**src/rtl/sd_block_reader.sv**
```systemverilog
// SD card block read data phase: polls for the 0xFE start token, streams the block
// to the sector consumer, then checks the trailing CRC16 (CCITT, MSB first, init 0).
module sd_block_reader #(
  parameter int BLOCK_BYTES   = 512,
  parameter int TOKEN_TIMEOUT = 4096,
  parameter int IDX_W         = 9
) (
  input  logic             clk,
  input  logic             rst,
  input  logic             rd_begin,
  input  logic             abort,
  output logic             poll_req,
  input  logic [7:0]       rx_byte,
  input  logic             rx_valid,
  output logic [7:0]       data_out,
  output logic             data_valid,
  output logic [IDX_W-1:0] data_index,
  output logic             busy,
  output logic             done,
  output logic             crc_ok,
  output logic             err_timeout,
  output logic             err_token
);

  localparam int CNT_W = $clog2(TOKEN_TIMEOUT + 1);
  localparam logic [CNT_W-1:0] CNT_LIMIT = CNT_W'(TOKEN_TIMEOUT);
  localparam logic [IDX_W-1:0] IDX_LAST  = IDX_W'(BLOCK_BYTES - 1);

  typedef enum logic [2:0] {
    IDLE,
    WAIT_TOK,
    DATA,
    CRC_HI,
    CRC_LO,
    FINISH
  } state_t;

  state_t           state, state_d;
  logic             pend, pend_d;
  logic             kick, kick_d;
  logic [CNT_W-1:0] cnt, cnt_d;
  logic [IDX_W-1:0] idx, idx_d;
  logic [15:0]      crc, crc_d;
  logic [7:0]       crc_hi, crc_hi_d;
  logic [7:0]       tok_byte, tok_byte_d;
  logic             poll_req_d;
  logic [7:0]       data_out_d;
  logic             data_valid_d;
  logic [IDX_W-1:0] data_index_d;
  logic             busy_d;
  logic             done_d;
  logic             crc_ok_d;
  logic             err_timeout_d;
  logic             err_token_d;
  logic             rx_take;
  logic [CNT_W-1:0] cnt_inc;

  // One byte of CRC16-CCITT, processed MSB first.
  function automatic logic [15:0] crc16_byte(input logic [15:0] c, input logic [7:0] d);
    logic [15:0] r;
    logic        fb;
    r = c;
    for (int i = 7; i >= 0; i--) begin
      fb = r[15] ^ d[i];
      r  = {r[14:0], 1'b0} ^ ({16{fb}} & 16'h1021);
    end
    return r;
  endfunction

  // A received byte only counts when it answers our single outstanding poll.
  assign rx_take = rx_valid & pend;
  assign cnt_inc = cnt + 1'b1;

  always_comb begin
    state_d       = state;
    pend_d        = pend;
    kick_d        = kick;
    cnt_d         = cnt;
    idx_d         = idx;
    crc_d         = crc;
    crc_hi_d      = crc_hi;
    tok_byte_d    = tok_byte;
    poll_req_d    = 1'b0;
    data_out_d    = data_out;
    data_valid_d  = 1'b0;
    data_index_d  = data_index;
    busy_d        = busy;
    done_d        = 1'b0;
    crc_ok_d      = crc_ok;
    err_timeout_d = err_timeout;
    err_token_d   = err_token;

    if (state == IDLE) begin
      if (!abort && rd_begin) begin
        state_d       = WAIT_TOK;
        busy_d        = 1'b1;
        kick_d        = 1'b1;
        pend_d        = 1'b0;
        cnt_d         = '0;
        idx_d         = '0;
        crc_d         = 16'h0000;
        data_index_d  = '0;
        crc_ok_d      = 1'b0;
        err_timeout_d = 1'b0;
        err_token_d   = 1'b0;
      end
    end else if (abort) begin
      state_d = IDLE;
      busy_d  = 1'b0;
      pend_d  = 1'b0;
      kick_d  = 1'b0;
    end else begin
      unique case (state)
        WAIT_TOK: begin
          if (kick) begin
            poll_req_d = 1'b1;
            pend_d     = 1'b1;
            kick_d     = 1'b0;
          end else if (rx_take) begin
            if (rx_byte == 8'hFE) begin
              state_d    = DATA;
              poll_req_d = 1'b1;
            end else if (rx_byte == 8'hFF) begin
              cnt_d = cnt_inc;
              if (cnt_inc == CNT_LIMIT) begin
                err_timeout_d = 1'b1;
                pend_d        = 1'b0;
                state_d       = FINISH;
              end else begin
                poll_req_d = 1'b1;
              end
            end else begin
              err_token_d = 1'b1;
              tok_byte_d  = rx_byte;
              pend_d      = 1'b0;
              state_d     = FINISH;
            end
          end
        end
        DATA: begin
          if (rx_take) begin
            data_out_d   = rx_byte;
            data_valid_d = 1'b1;
            data_index_d = idx;
            idx_d        = idx + 1'b1;
            crc_d        = crc16_byte(crc, rx_byte);
            poll_req_d   = 1'b1;
            if (idx == IDX_LAST) state_d = CRC_HI;
          end
        end
        CRC_HI: begin
          if (rx_take) begin
            crc_hi_d   = rx_byte;
            poll_req_d = 1'b1;
            state_d    = CRC_LO;
          end
        end
        CRC_LO: begin
          if (rx_take) begin
            crc_ok_d = ({crc_hi, rx_byte} == crc);
            pend_d   = 1'b0;
            state_d  = FINISH;
          end
        end
        FINISH: begin
          done_d  = 1'b1;
          busy_d  = 1'b0;
          state_d = IDLE;
        end
        default: begin
          state_d = IDLE;
          busy_d  = 1'b0;
          pend_d  = 1'b0;
          kick_d  = 1'b0;
        end
      endcase
    end
  end

  // Registered stage: every output is a flop so reset clears them immediately.
  always_ff @(posedge clk or negedge rst) begin
    if (!rst) begin
      state       <= IDLE;
      pend        <= 1'b0;
      kick        <= 1'b0;
      cnt         <= '0;
      idx         <= '0;
      crc         <= 16'h0000;
      crc_hi      <= 8'h00;
      tok_byte    <= 8'h00;
      poll_req    <= 1'b0;
      data_out    <= 8'h00;
      data_valid  <= 1'b0;
      data_index  <= '0;
      busy        <= 1'b0;
      done        <= 1'b0;
      crc_ok      <= 1'b0;
      err_timeout <= 1'b0;
      err_token   <= 1'b0;
    end else begin
      state       <= state_d;
      pend        <= pend_d;
      kick        <= kick_d;
      cnt         <= cnt_d;
      idx         <= idx_d;
      crc         <= crc_d;
      crc_hi      <= crc_hi_d;
      tok_byte    <= tok_byte_d;
      poll_req    <= poll_req_d;
      data_out    <= data_out_d;
      data_valid  <= data_valid_d;
      data_index  <= data_index_d;
      busy        <= busy_d;
      done        <= done_d;
      crc_ok      <= crc_ok_d;
      err_timeout <= err_timeout_d;
      err_token   <= err_token_d;
    end
  end

endmodule

```
**config.mk**
```make
export PLATFORM = ihp-sg13g2
export DESIGN_NAME = sd_block_reader
export DESIGN_NICKNAME = d
export VERILOG_FILES = /design/src/rtl/sd_block_reader.sv
export SDC_FILE = /design/constraint.sdc
export NUM_CORES = 1
export LEC_CHECK = 0
export ABC_AREA = 0
export BUFFER_PORTS_ARGS = -buffer_cell sg13g2_buf_2
export CAP_MARGIN = 10
export CORE_ASPECT_RATIO = 1.2
export CORE_UTILIZATION = 28
export CTS_BUF_LIST = sg13g2_buf_4
export CTS_CLUSTER_DIAMETER = 40
export CTS_CLUSTER_SIZE = 6
export DETAILED_ROUTE_END_ITERATION = 10
export GPL_TIMING_DRIVEN = 1
export RECOVER_POWER = 50
export SETUP_SLACK_MARGIN = 0.3
export SLEW_MARGIN = 20
export SYNTH_ARGS = -nofsm -noshare
export SYNTH_HDL_FRONTEND = slang
export SYNTH_SLANG_ARGS = --single-unit
```
**constraint.sdc**
```tcl
create_clock -name clk -period 1.3 [get_ports clk]
set_clock_uncertainty 0.1 [all_clocks]
set_input_delay 0.13 -clock clk [delete_from_list [all_inputs] [get_ports clk]]
set_output_delay 0.13 -clock clk [all_outputs]
set_load 0.05 [all_outputs]
```
==> summary.txt, run 1 <==
Status
  – Run status: finished, violations left
  – Failing checks: fanout limit, setup timing

Clock tree
  – Clock Path Buffers: 2
  – Worst skew pair latency: 300 ps
  – Root Driver: buf_4
  – CTS tree: built
  – Clock slew at reported path FFs: 40 ps
  – CTS Buf Count: 17
  – CTS sink count: 75
  – H-tree levels: 4

Power and ir drop
  – Worst VDD drop: 22100 uV
  – Cell Pwr Density: 608 nW/um2
  – Leakage: 1000 nW
  – Overall power: 5.66 mW

Route
  – Via count: 3514
  – DR WL/cell: 25.4 um
  – Metal3 WL: 5780 um
  – Residual DRC: 0
  – Post-route ant nets: 0
  – Vias per cell: 5.97
  – Metal4 wire len: 702 um
  – Pre-antenna DRT Iters: 4
  – First DRT Iteration DRCs: 251
  – DRT Metal2 WL: 8470 um
  – Routed wire length: 14900 um

STA
  – Final min period: 1340 ps
  – Slew margin rel.: 90.3%
  – Final Hold Vio Count: 0
  – Final Worst Setup Slack: -39.3 ps
  – WHS: 48.5 ps
  – Final-report setup violation count: 8
  – Final worst-path cycle share: 103%
  – Final slew viol count: 0
  – Max-fanout violation count: 1
  – Unrepaired setup endpoints after global routing: yes
  – Actual slew at the worst max-slew pin: 243 ps
  – F_max: 747 MHz

Final layout
  – Antenna cells: 0
  – Area delta synth->final: 32.3%
  – Fraction of layout cells with a size suffix above 1: 26.3%
  – Final Net Count: 590

Global routing
  – Initial antenna violation count: 0
  – All-layer global routing usage: 5.44%
  – Pin count of the biggest net entering global routing: 17
  – Vias in the first global route: 3563
  – GRT overflow: 0
  – First-pass GRT wire length: 23100 um

Floorplan
  – Core ar.: 24500 um2
  – Die area: 37500 um2
  – Initial core utilization: 28.7%
  – IO Pins: 37
  – Die span in x: 180 um
  – Die height: 209 um
  – # rows: 45
  – Tap Count: 0

Flow run
  – # Max-Cap Violations: 0

Setup path
  – R2R Path Start: pend
  – CP cell instances: nand3b_1 > buf_1 > buf_1 > buf_1 > buf_2 > nor3_2 > buf_8 > mux2_2
  – Worst path slowest cell: dfrbpq_2
  – Worst reg-to-reg path cell count: 8
  – Critical Path Most Common Cell: buf_1
  – Critical path fanouts, max: 8
  – Worst R2R Setup Slack: -40 ps
  – CP max stage delay: 200 ps
  – WS Path Type: reg -> reg
  – WP data arrival: 1420 ps
  – Nature of the critical path startpoint: flop
  – Req. time, crit path: 1380 ps
  – Setup crit end kind: flop
  – Reg-to-Reg End: crc_hi[1]

Min path
  – Type of the tightest min-delay check: in -> reg
  – Beginning of the worst hold path: rd_begin
  – Worst Hold End: busy
  – WHS Path Cells: 5

Logic synthesis
  – YS warnings: 1
  – Distinct cells, synth: 31
  – Seq/Total Area, Yosys: 52.2%
  – Synthesis-stage register bit count: 75
  – Post-synthesis cell area: 7040 um2
  – Synth Instances: 394
  – Syn_nets: 407
  – Syn_area_per_cell: 17.9 um2

Place
  – Dpl hpwl: 10600 um
  – GPL Wtd Cong: 0.475
  – Count of buffers from port buffering: 36
## routing by layer
metal	track usage [%]	share of wire, %
Metal2	14.5	57
Metal3	7.75	39
Metal4	0.203	4.7
Metal5	0	0
## flip-flops by register name, summed over array words and instances, names as in the netlist
| name | flops |
|---|---|
| busy | 1 |
| cnt | 13 |
| crc | 16 |
| crc_hi | 8 |
| crc_ok | 1 |
| data_index | 9 |
| data_out | 8 |
| data_valid | 1 |
| done | 1 |
| err_timeout | 1 |
| err_token | 1 |
| idx | 9 |
| kick | 1 |
| pend | 1 |
| poll_req | 1 |
| state | 3 |
## kinds of logic (layout without fill, tap and decap cells)
family | count (synthesis) | after routing | synth area share (%)
compound gates | 66 | 66 | 9.42
buf+inv | 55 | 250 | 6.06
xor+xnor | 53 | 53 | 10.9
mux | 19 | 19 | 4.95
flops | 75 | 75 | 52.2
simple gates | 126 | 126 | 16.4
## worst max-delay path: cells and delay by family, from the launching register on
kind          cells  cell delay, ps
buf+inv           5             460
simple gates      2             290
flops             1             200
mux               1             180
## timing repair
| item | CTS | global route |
|---|---|---|
| hold endpoints to repair | 5 | 0 |
| hold buffers | 5 | 0 |
| setup buffers | 33 | 14 |
| gates cloned | 0 | 0 |
| gates resized for setup | 53 | 24 |
| pin swaps | 36 | 19 |
| setup endpoints to repair | 75 | 75 |
## layout make-up
| cell class | instances | area, um2 |
|---|---|---|
| Fill cell | 1540 | 15200 |
| Sequential cell | 75 | 3700 |
| Multi-Input combinational cell | 264 | 3160 |
| Timing Repair Buffer | 183 | 1930 |
| Clock buffer | 17 | 247 |
| Inverter | 36 | 200 |
| Clock inverter | 14 | 76.2 |
## metrics by stage
stage	cell area [um2]	setup TNS (ps)	cells	worst slack, ps	util, %
6_report	9310	-149	589	-39.3	38.0
3_3_place_gp	8100	-1550	506	-132	33.1
2_1_floorplan	7210	0	394	3.34	-
3_5_place_dp	8100	-2080	506	-162	33.1
4_1_cts	9080	0	575	38.3	37.1
5_1_grt	9310	-1660	589	-92.9	38.0
## cell usage in the layout, fill, tap and decap left out, drive strengths merged, types with 15 or more instances in the layout
cell | Yosys | routed
dfrbpq | 75 | 75
a22oi | 24 | 24
nand2 | 19 | 19
o21ai | 22 | 22
nand3 | 16 | 16
xor2 | 33 | 33
mux2 | 19 | 19
nor3 | 16 | 16
nor2 | 28 | 28
inv | 36 | 50
buf | 19 | 195
a21oi | 15 | 15
xnor2 | 20 | 20
## Yosys cell counts
cell type | n | area [um2]
a221oi_1 | 2 | 29.0
and2_1 | 6 | 54.4
nand2_1 | 19 | 138
a21o_1 | 3 | 38.1
mux2_2 | 2 | 39.9
inv_1 | 36 | 196
o21ai_1 | 22 | 200
nor2_1 | 27 | 196
nor3_1 | 15 | 136
or4_1 | 2 | 29.0
buf_1 | 7 | 50.8
xor2_1 | 33 | 479
mux2_1 | 17 | 308
nor3_2 | 1 | 16.3
and3_1 | 3 | 38.1
or2_1 | 4 | 36.3
a22oi_1 | 24 | 260
buf_8 | 3 | 70.8
nor2_2 | 1 | 10.9
nand4_1 | 9 | 98.0
a21oi_1 | 15 | 136
xnor2_1 | 20 | 290
buf_4 | 5 | 72.6
nand3b_1 | 1 | 12.7
nor4_1 | 6 | 65.3
or3_1 | 2 | 25.4
and4_1 | 5 | 72.6
buf_2 | 4 | 36.3
dfrbpq_1 | 75 | 3670
nand2b_1 | 9 | 81.6
nand3_1 | 16 | 145
## how the worst max path moves through the flow
stage / startpoint / endpoint / slack (ps) / cells after the start
after floorplan: rx_byte[1] / cnt[5] / 3 / 8
after global placement: rx_byte[1] / cnt[2] / -130 / 8
after detailed placement: rx_byte[1] / cnt[5] / -160 / 8
after CTS: pend / cnt[5] / 40 / 7
after global routing: pend / crc_hi[1] / -90 / 8
final: pend / crc_hi[1] / -40 / 8
## where the power goes
group | internal, mW | total, mW | switching, mW
clock | 0.509 | 1.08 | 0.573
sequential | 3.23 | 3.29 | 0.0511
combinational | 0.602 | 1.29 | 0.689
No activity file was read; power rests on OpenSTA's default activity.
==> run 2, diff against run 1 <==
--- a/config.mk
+++ b/config.mk
@@ -14,7 +14,7 @@
 export CTS_CLUSTER_DIAMETER = 40
 export CTS_CLUSTER_SIZE = 6
 export DETAILED_ROUTE_END_ITERATION = 10
-export GPL_TIMING_DRIVEN = 1
+export GPL_TIMING_DRIVEN = 0
 export RECOVER_POWER = 50
 export SETUP_SLACK_MARGIN = 0.3
 export SLEW_MARGIN = 20
==> run 2 against run 1 <==
Effect of this change:
- the run still ends with fanout limit, setup timing unresolved
- die area did not move
- worst setup slack got worse by 180 ps
- sequential share of layout area fell by 1.4 points
- maximum frequency fell by 12%
- global-route usage rose by 0.31 points
- highest routed layer unchanged
- critical endpoint is now pend
- cell count fell by 5.3%
- sequential power barely moved
==> summary.txt, run 2 (synthesis results as in run 1) <==
Final layout
  – Reg with most FFs: crc
  – Area of the multi-input gates: 3090 um2
  – Area delta synth->final: 36.9%
  – Filler Cells Inserted: 1458
  – Most frequent cells in the layout: dfrbpq_1 (64), buf_1 (49), buf_2 (49)
  – Commonest non-fill, non-tap cell in the layout: dfrbpq_1
  – Max reg flops: 16
  – Register area: 3690 um2
  – Fraction of layout cells with a size suffix above 1: 28.5%
  – Largest regs: crc: 16 flops, cnt: 13 flops
  – Final Net Count: 560
  – Antenna cells: 0
  – Final cell count without fillers: 558

Power and ir drop
  – Worst VDD drop: 4750 uV
  – Seq pwr share: 52.7%
  – Int Pwr: 4.76 mW
  – Combinational share of power: 29.9%
  – Leakage: 1010 nW
  – Sw frac: 23.1%
  – Switching pwr: 1.43 mW
  – Clk pwr share: 17.4%
  – Cell Pwr Density: 643 nW/um2

Route
  – Post-route ant nets: 0
  – Routed wire length: 16500 um
  – Pre-antenna DRT Iters: 4
  – First DRT Iteration DRCs: 251
  – Residual DRC: 0
  – Via count: 3592
  – DR WL/cell: 29.6 um
  – Vias per cell: 6.44

Clock tree
  – H-tree levels: 4
  – Worst skew pair latency: 300 ps
  – CTS sink count: 75
  – Clock slew at reported path FFs: 50 ps
  – CTS tree: built
  – Clock Path Buffers: 2
  – CTS Buf Count: 17
  – Root Driver: buf_4

Flow run
  – # Max-Cap Violations: 0

Min path
  – Beginning of the worst hold path: rx_valid
  – WHS Path Cells: 4
  – Worst Hold End: pend
  – Type of the tightest min-delay check: in -> reg

Floorplan
  – Die span in x: 180 um
  – Tap Count: 0
  – Die area: 37500 um2
  – # rows: 45
  – Die height: 209 um
  – Core ar.: 24500 um2
  – Initial core utilization: 28.7%
  – IO Pins: 37

STA
  – Max-fanout violation count: 1
  – Final-report setup violation count: 71
  – Final Hold Vio Count: 0
  – Final min period: 1520 ps
  – Slew margin rel.: 86.7%
  – Final worst-path cycle share: 117%
  – Actual slew at the worst max-slew pin: 333 ps
  – Unrepaired setup endpoints after global routing: yes
  – F_max: 658 MHz
  – WHS: 39.3 ps
  – Final Worst Setup Slack: -221 ps
  – Final slew viol count: 0

Status
  – Failing checks: fanout limit, setup timing
  – Run status: finished, violations left

Setup path
  – Worst reg-to-reg path cell count: 13
  – CP max stage delay: 200 ps
  – Reg-to-Reg End: pend
  – Critical path origin: state[2]
  – Critical Path Most Common Cell: buf_16
  – Top Family by Delay on Critical Path: buffers and inverters
  – Req. time, crit path: 1350 ps
  – CP cell instances: buf_8 > buf_16 > buf_2 > buf_16 > buf_16 > buf_8 > nand2b_1 > buf_2 > nor2_2 > nand2_2 > a21oi_2 > nand2b_1 > a221oi_1
  – Levels on crit path: 13
  – Worst path slowest cell: dfrbpq_2
  – Nature of the critical path startpoint: flop
  – Setup crit end kind: flop
  – Worst R2R Setup Slack: -220 ps
  – R2R Path Start: state[2]
  – Critical path fanouts, max: 4
  – WS Path Type: reg -> reg
  – CP bufs+invs: 7
  – WP data arrival: 1570 ps

Global routing
  – GRT overflow: 0
  – Vias in the first global route: 3639
  – All-layer global routing usage: 5.74%
  – First-pass GRT wire length: 24200 um
  – Initial antenna violation count: 0
  – Pin count of the biggest net entering global routing: 17

Place
  – Number of placed instances, taps included: 459
  – GPL Wtd Cong: 0.473
  – Dpl ws: -937 ps
  – Dpl hpwl: 10600 um
  – Count of buffers from port buffering: 35
[run 2: cell types whose count changed in the layout (fill, tap and decap cells not counted), sizes merged]
cell and delta:
buf -34, dlygate4sd3 +4, inv -1
[run 2: what timing repair did]
action                     4_1_cts  5_1_grt
hold endpoints to repair        14        0
pin swaps                       37       18
hold buffers                     9        0
setup buffers                   45       15
resized for setup               82       39
setup endpoints to repair       75       75
[run 2: how the worst max path moves through the flow]
stage / end / slack [ps]
final: pend / -220
after global routing: cnt[7] / -270
after CTS: cnt[7] / -160
after detailed placement: data_index[7] / -940
after global placement: cnt[5] / -280
after floorplan: cnt[5] / 3
[run 2: layout make-up]
cell class | instances | area share (%)
multi-input combinational | 264 | 32.0
clock inverter | 13 | 0.734
timing repair buffer | 134 | 19.8
sequential | 75 | 38.3
buffer | 19 | 4.31
clock buffer | 17 | 2.56
inverter | 36 | 2.20
[run 2: power groups by stage]
stage          clock network [mW]  logic (mW)  registers [mW]
6_report                     1.08        1.85            3.26
5_1_grt                      1.19        1.96            3.26
4_1_cts                      1.09        1.44            3.26
3_5_place_dp                    0       0.904            3.30
3_3_place_gp                    0       0.848            3.30
2_1_floorplan                   0       0.588            3.34
[run 2: tightest hold or removal path, cell delays in order]
cell      delay, ps
buf_2            70
o21ai_1          80
nand3_1          50
a221oi_1         60
[run 2: metrics by stage]
stage / power, mW / util [%] / area [um2] / TNS [ps]
after CTS: 5.80 / 36.9 / 9040 / -5500
final: 6.19 / 39.3 / 9640 / -9640
after detailed placement: 4.20 / 31.6 / 7750 / -32860
after global routing: 6.42 / 39.3 / 9640 / -14460
after floorplan: 3.93 / - / 7210 / 0
after global placement: 4.14 / 30.7 / 7530 / -11140
[run 2: layer usage]
| metal | share of wire, % | up-vias | GRT usage, % | wire (um) |
|---|---|---|---|---|
| Metal5 | 0 | - | 0 | 0 |
| Metal4 | 7.4 | 0 | 0.681 | 1230 |
| Metal3 | 38 | 178 | 8.05 | 6310 |
| Metal2 | 54 | 1680 | 15.0 | 8990 |
| Metal1 | - | 1734 | - | - |
